`src/rtl/rf_write_arbiter.sv`:
```
// rf_write_arbiter: clears the 32x32 register file after reset, then arbitrates its single write port
// between pipeline writeback and MUL/DIV results, with a starvation bound and a busy scoreboard.
module rf_write_arbiter (
  input  logic        CLK,
  input  logic        RESET,
  input  logic        WB_VALID,
  input  logic [4:0]  WB_ADDR,
  input  logic [31:0] WB_DATA,
  input  logic        MD_VALID,
  input  logic [4:0]  MD_ADDR,
  input  logic [31:0] MD_DATA,
  output logic        MD_READY,
  input  logic        ISSUE_VALID,
  input  logic [4:0]  ISSUE_ADDR,
  output logic [31:0] BUSY_MASK,
  output logic        RF_WRITE,
  output logic [4:0]  RF_INADDRESS,
  output logic [31:0] RF_IN,
  output logic        PIPE_HOLD,
  output logic        INIT_DONE
);
  typedef enum logic {CLEAR, RUN} state_t;
  state_t state;
  logic [4:0] clr_cnt;
  logic [1:0] starve;
  logic [31:0] busy, set_mask, clr_mask;
  logic run, wb_eff, md_eff, starved, md_acc, wb_win, md_win;
  always_comb begin
    run = state == RUN;
    wb_eff = WB_VALID && WB_ADDR != 5'd0;
    md_eff = MD_VALID && MD_ADDR != 5'd0;
    starved = starve == 2'd3;
    PIPE_HOLD = !run || starved;
    INIT_DONE = run;
    MD_READY = run && (starved || !wb_eff);
    md_acc = MD_VALID && MD_READY;
    wb_win = !PIPE_HOLD && wb_eff;
    md_win = md_acc && md_eff;
    RF_WRITE = !run || wb_win || md_win;
    RF_INADDRESS = !run ? clr_cnt : wb_win ? WB_ADDR : MD_ADDR;
    RF_IN = !run ? 32'd0 : wb_win ? WB_DATA : MD_DATA;
    set_mask = (run && ISSUE_VALID) ? 32'd1 << ISSUE_ADDR : 32'd0;
    clr_mask = md_acc ? 32'd1 << MD_ADDR : 32'd0;
    BUSY_MASK = busy;
  end
  // set is OR-ed after clear so a same-cycle issue wins; bit 0 is never tracked
  always_ff @(posedge CLK or negedge RESET) begin
    if (!RESET) begin
      state <= CLEAR;
      clr_cnt <= 5'd0;
      starve <= 2'd0;
      busy <= 32'd0;
    end else begin
      busy <= ((busy & ~clr_mask) | set_mask) & ~32'd1;
      if (!run) begin
        clr_cnt <= clr_cnt + 5'd1;
        if (clr_cnt == 5'd31) state <= RUN;
      end
      starve <= md_acc ? 2'd0 : (run && MD_VALID && !starved) ? starve + 2'd1 : starve;
    end
  end
endmodule

```
`config.mk`:
```
export PLATFORM = asap7
export DESIGN_NAME = rf_write_arbiter
export DESIGN_NICKNAME = d
export VERILOG_FILES = /design/src/rtl/rf_write_arbiter.sv
export SDC_FILE = /design/constraint.sdc
export NUM_CORES = 1
export LEC_CHECK = 0
export ABC_AREA = 1
export BUFFER_PORTS_ARGS = -buffer_cell BUFx4_ASAP7_75t_R
export CAP_MARGIN = 20
export CORE_UTILIZATION = 30
export CORNER = TC
export DETAILED_ROUTE_END_ITERATION = 6
export PLACE_DENSITY_LB_ADDON = 0.25
export SLEW_MARGIN = 20
export SYNTH_ARGS = -nofsm -noshare
export SYNTH_HDL_FRONTEND = slang
export SYNTH_SLANG_ARGS = --single-unit
```
`constraint.sdc`:
```
# times in ps, capacitances in fF
create_clock -name CLK -period 280 [get_ports CLK]
set_input_delay 14 -clock CLK [delete_from_list [all_inputs] [get_ports CLK]]
set_output_delay 14 -clock CLK [all_outputs]
set_load 0.5 [all_outputs]
```
## Yosys cells after proc, flatten, opt, wreduce, memory -nomap -nowiden

Cells that the tools add are included.

| operators by class | value |
|---|---|
| equality and inequality tests | 2 |
| mux-type cells | 10 |
| add/sub/neg operators | 2 |
| shift operators | 2 |
| reduce and logical (&&, ||, !) cells | 20 |
| bitwise operators | 3 |
| $mul | 0 |
| div/mod/pow operators | 0 |
| order comparisons | 0 |

Operators by type and width:

| operator | count |
|---|---|
| $mux 32 | 4 |
| $shl 1x5->32 const A | 2 |
| $and 32x32->32 | 1 |
| $not 32->32 | 1 |
| $or 32x32->32 | 1 |
| $mux 5 | 2 |
| $reduce_bool 5->1 | 2 |
| $logic_and 1x1->1 | 9 |
| $add 5x1->5 const B | 1 |
| $eq 5x5->1 const B | 1 |
| $logic_not 1->1 | 4 |
| $logic_or 1x1->1 | 4 |
| $mux 2 | 2 |
| $add 2x1->2 const B | 1 |
| $eq 2x2->1 const B | 1 |
| $mux 1 | 2 |
| $reduce_bool 2->1 | 1 |

| storage, ports and cells | value |
|---|---|
| bits in latches | 0 |
| word-level logic and storage cells | 43 |
| memories | 0 |
| bits in registers | 39 |
| bits in writable memories | 0 |
| memory bits (read-only) | 0 |
| input bits | 84 |
| output and inout bits | 73 |

## Logic depth before layout (Yosys ltp)

| logic depth | value |
|---|---|
| depth in word-level cells | 10 |
| gate-level depth with buffers | 7 |
| depth with buffers taken out | 7 |

## Worst setup path before layout

No wires, ideal clock.

| timing path | value |
|---|---|
| path type | register -> register |
| start point | reg starve[0] |
| end point | reg busy[22], in the netlist BUSY_MASK[22] |
| clock period less this slack | 262.6 ps |
| data arrival time | 240.2 ps |
| slack | 17.4 ps |
| required time | 257.6 ps |
| cell stages (with the launch flop) | 7 |
| library setup time | 22.4 ps |
| buffers on the path | 1 |
| path through | DFFASRHQNx1 -> OA21x2 -> OAI21x1 -> NAND3x1 -> BUFx6f -> OAI21x1 -> NAND2x1 |

| between the ends | value |
|---|---|
| longest elaborated chain between the ends | 8 |

Ends and longest elaborated chain:

| element | line | text |
|---|---|---|
| start, declared | 25 | `logic [1:0] starve;` |
| start signal, assigned | 59 | `starve <= md_acc ? 2'd0 : (run && MD_VALID && !starved) ? starve + 2'd1 : starve;` |
| $eq 2x2->1 | 32 | `starved = starve == 2'd3;` |
| $logic_or 1x1->1 | 35 | `MD_READY = run && (starved \|\| !wb_eff);` |
| $logic_and 1x1->1 | 35 |  |
| $logic_and 1x1->1 | 36 | `md_acc = MD_VALID && MD_READY;` |
| $mux 32 | 43 | `clr_mask = md_acc ? 32'd1 << MD_ADDR : 32'd0;` |
| $not 32->32 | 54 | `busy <= ((busy & ~clr_mask) \| set_mask) & ~32'd1;` |
| $and 32x32->32 | 54 |  |
| $or 32x32->32 | 54 |  |
| end signal, assigned | 54 |  |
| end, declared | 26 | `logic [31:0] busy, set_mask, clr_mask;` |

Every way passes these cells.
A chain may end at the register's enable or synchronous reset.

## Worst setup path in the final report

| timing path | value |
|---|---|
| start point | reg starve[1] |
| end point | out RF_IN[6] |

| between the ends | value |
|---|---|
| longest elaborated chain between the ends | 6 |

Ends and longest elaborated chain:

| element | line | text |
|---|---|---|
| $eq 2x2->1 | 32 |  |
| $logic_or 1x1->1 | 33 | `PIPE_HOLD = !run \|\| starved;` |
| $logic_not 1->1 | 37 | `wb_win = !PIPE_HOLD && wb_eff;` |
| $logic_and 1x1->1 | 37 |  |
| $mux 32 (2 in series) | 41 | `RF_IN = !run ? 32'd0 : wb_win ? WB_DATA : MD_DATA;` |
| end, declared | 18 | `output logic [31:0] RF_IN,` |

Every way passes these cells.

==> impl_metrics.tcl <==
set metrics [dict create \
    fill_cells 764 \
    layout-drive-gt1-share_pct 34.8 \
    hold_class "input pin to register" \
    finalHoldViolCount 0 \
    vias 3874 \
    utilization_pct 47.4 \
    crit_path_start_kind "register" \
    setup_slack_ps -26.8 \
    overflow 0 \
    cts_sinks 39 \
    rsz0062_at_grt "true" \
    p_leak_nw 50.5 \
    area_delta_synth_final_pct 52.8 \
    ff_latch_area_sq_um 14.8 \
    wl_per_cell_um 1.85 \
    syn_inst 379 \
    start_util_pct 31.0 \
    grt.total_usage_pct 7.76 \
    cap_viol_max_count 0 \
    die_x_um 13.9 \
    route.detailed.drc 0 \
    crit_type "register to primary output" \
    violations "negative setup slack" \
    grt_pass1_vias 3651 \
    multi_input_comb_area_sq_um 22.8 \
    first_pass_iters 3 \
    worst-path-max-fanout 9 \
    timing.slew.headroom_pct 41.7 \
    clock_latency_ps 56 \
    htree_num_levels 2 \
    totalWireLength_mm 1.26 \
    ys_warn_count 1 \
    p_per_area_mw_per_mm2 9030 \
    ir_worst_vdd_uv 2390 \
    place_congestion 0.592 \
    nets 677 \
    stdcell_area_sq_um 65.3 \
    drv_slew 0 \
    worstPathArrival_ps 293 \
    clkTransAtPathRegs_ps 21 \
    row_count 43 \
    die_area_sq_um 194 \
    clockBufferDepth 2 \
    worstMarginPinSlew_ps 186 \
    cp-end-kind "primary output" \
    grt_max_degree 40 \
    cts_tree "done" \
    setup_tns_ps -798 \
    setup_viol_count_final 38 \
    coreArea_sq_um 138 \
    period_share_pct 110 \
    grt_first_pass_wirelength_mm 1.91 \
    die_h_um 13.9 \
    diodes 0 \
    viasPerCell 5.70 \
    ant_nets 0 \
    synth_area_sq_um 42.8 \
    fin_skew_ps 3.10 \
    rrSetupSlack_ps 23 \
    dpl.hpwl_mm 1.03 \
    ys_seq_area_share_pct 34.6 \
    crit_required_ps 266 \
    cts_buffers 5 \
    ff2ff_path_depth 8 \
    ioPinCount 157 \
    fmax_ghz 3.26 \
    period_needed_ps 307 \
    status "complete, but fails checks" \
    p_total_uw 590 \
    whs_path_depth 4 \
    synth_cell_type_count 27 \
    placed_area_sq_um 62.9 \
    io_buffers 155 \
    avgSynthCellArea_sq_um 0.113 \
    synth_seq_cells 39 \
    clockRootBuffer "BUFx4" \
    drt_iter0_markers 142 \
]
-- registers in the layout, summed over array words and instances (netlist names) --
signal     count
clr_cnt        5
BUSY_MASK     31
INIT_DONE      1
starve         2
-- power by group --
group          switching [mW]  internal, mW  leakage [nW]
registers             0.00732         0.148          6.24
clock network          0.0531        0.0542          1.04
logic                   0.144         0.183          43.2
total                   0.205         0.386          50.5
-- cell usage in the layout, fill, tap and decap left out, types with 2 or more instances in the layout --
cell type    instances
NOR2x1              35
BUFx4f               2
BUFx6f               5
NAND2x1             62
XOR2x2               3
OA21x2               4
OR4x1               15
OR3x1               23
OAI21x1             35
AND2x2               3
BUFx4              158
INVx1               89
TIEHIx1             39
BUFx3               15
AND3x1               8
AO21x1              33
AOI21x1              2
BUFx2                8
DFFASRHQNx1         39
NAND3x1              3
-- cell usage after synthesis --
library cell / instances / area, sq um
OA21x2: 4 / 0.408
XNOR2x2: 1 / 0.160
AOI22x1: 1 / 0.146
AND3x1: 8 / 0.700
NAND3x1: 4 / 0.642
OAI21x1: 35 / 4.08
AND4x1: 1 / 0.102
BUFx4f: 3 / 0.350
INVx2: 2 / 0.117
NOR3x1: 1 / 0.160
NAND2x1: 62 / 5.42
NOR2x1: 35 / 3.06
NAND2x2: 1 / 0.146
AOI21x1: 2 / 0.233
OR4x1: 15 / 1.53
OR2x2: 1 / 0.0875
TIEHIx1: 1 / 0.0437
XOR2x2: 3 / 0.481
BUFx2: 8 / 0.583
DFFASRHQNx1: 39 / 14.8
BUFx6f: 2 / 0.292
AO21x1: 33 / 2.89
INVx1: 89 / 3.89
NOR2x2: 1 / 0.146
AND2x2: 3 / 0.262
TIELOx1: 1 / 0.0437
OR3x1: 23 / 2.01
-- kinds of logic after synthesis --
| logic type | Yosys count | share of synthesized area (%) |
|---|---|---|
| flops | 39 | 34.6 |
| compound gates | 75 | 18.1 |
| xor+xnor | 4 | 1.50 |
| buf+inv | 104 | 12.2 |
| simple gates | 155 | 33.4 |
| other cells | 2 | 0.204 |
-- layer usage --
layer  vias up  part of all wire, %  wire, um  track usage, %
M7           -                    0         0               0
M6           0                    0         0               0
M5           2                  4.6        58            2.57
M4          61                   11       134            2.91
M3         252                   44       559            14.6
M2        1997                   40       508            18.0
M1        1562                    -         -               -
-- timing repair --
| item | 4_1_cts | 5_1_grt |
|---|---|---|
| pin swaps | 1 | 4 |
| hold buffers | 6 | 0 |
| setup buffers | 3 | 5 |
| cloned | 1 | 0 |
| setup endpoints to repair | 33 | 39 |
| gates resized for setup | 10 | 2 |
| hold endpoints to repair | 41 | 0 |
-- layout make-up --
class,instances,share of cell area [%]
multi-input cells,234,34.9
repair buffers,182,28.4
inverters,91,6.20
flip-flops and latches,39,22.6
well taps,86,3.84
clock buffers,8,1.32
tie cells,40,2.68
-- per-stage QoR --
step           setup WS, ps  std cells  hold WS (ps)
2_1_floorplan          17.4        417         -7.16
4_1_cts               -29.1        676          10.4
5_1_grt               -38.7        680          10.5
6_report              -26.8        680          12.5
3_5_place_dp           24.0        658          37.4
3_3_place_gp           29.3        658          36.7
-- worst paths after layout --
path	from	to
max	starve[1]	RF_IN[6]
min	MD_VALID	starve[1]
max reg2reg	starve[1]	BUSY_MASK[10]
min reg2reg	clr_cnt[3]	clr_cnt[3]
max in group asynchronous	RESET	BUSY_MASK[4]
min in group asynchronous	RESET	BUSY_MASK[5]
-- worst max-delay path, stage by stage (launching register included) --
cell and delay, ps:
DFFASRHQNx1 61, OA21x2 27, OAI21x1 22, NAND2x2 32, BUFx6f 30, NOR2x1 15, AO21x1 23, BUFx4 25
Note: power is estimated with default switching activity, not from simulation.
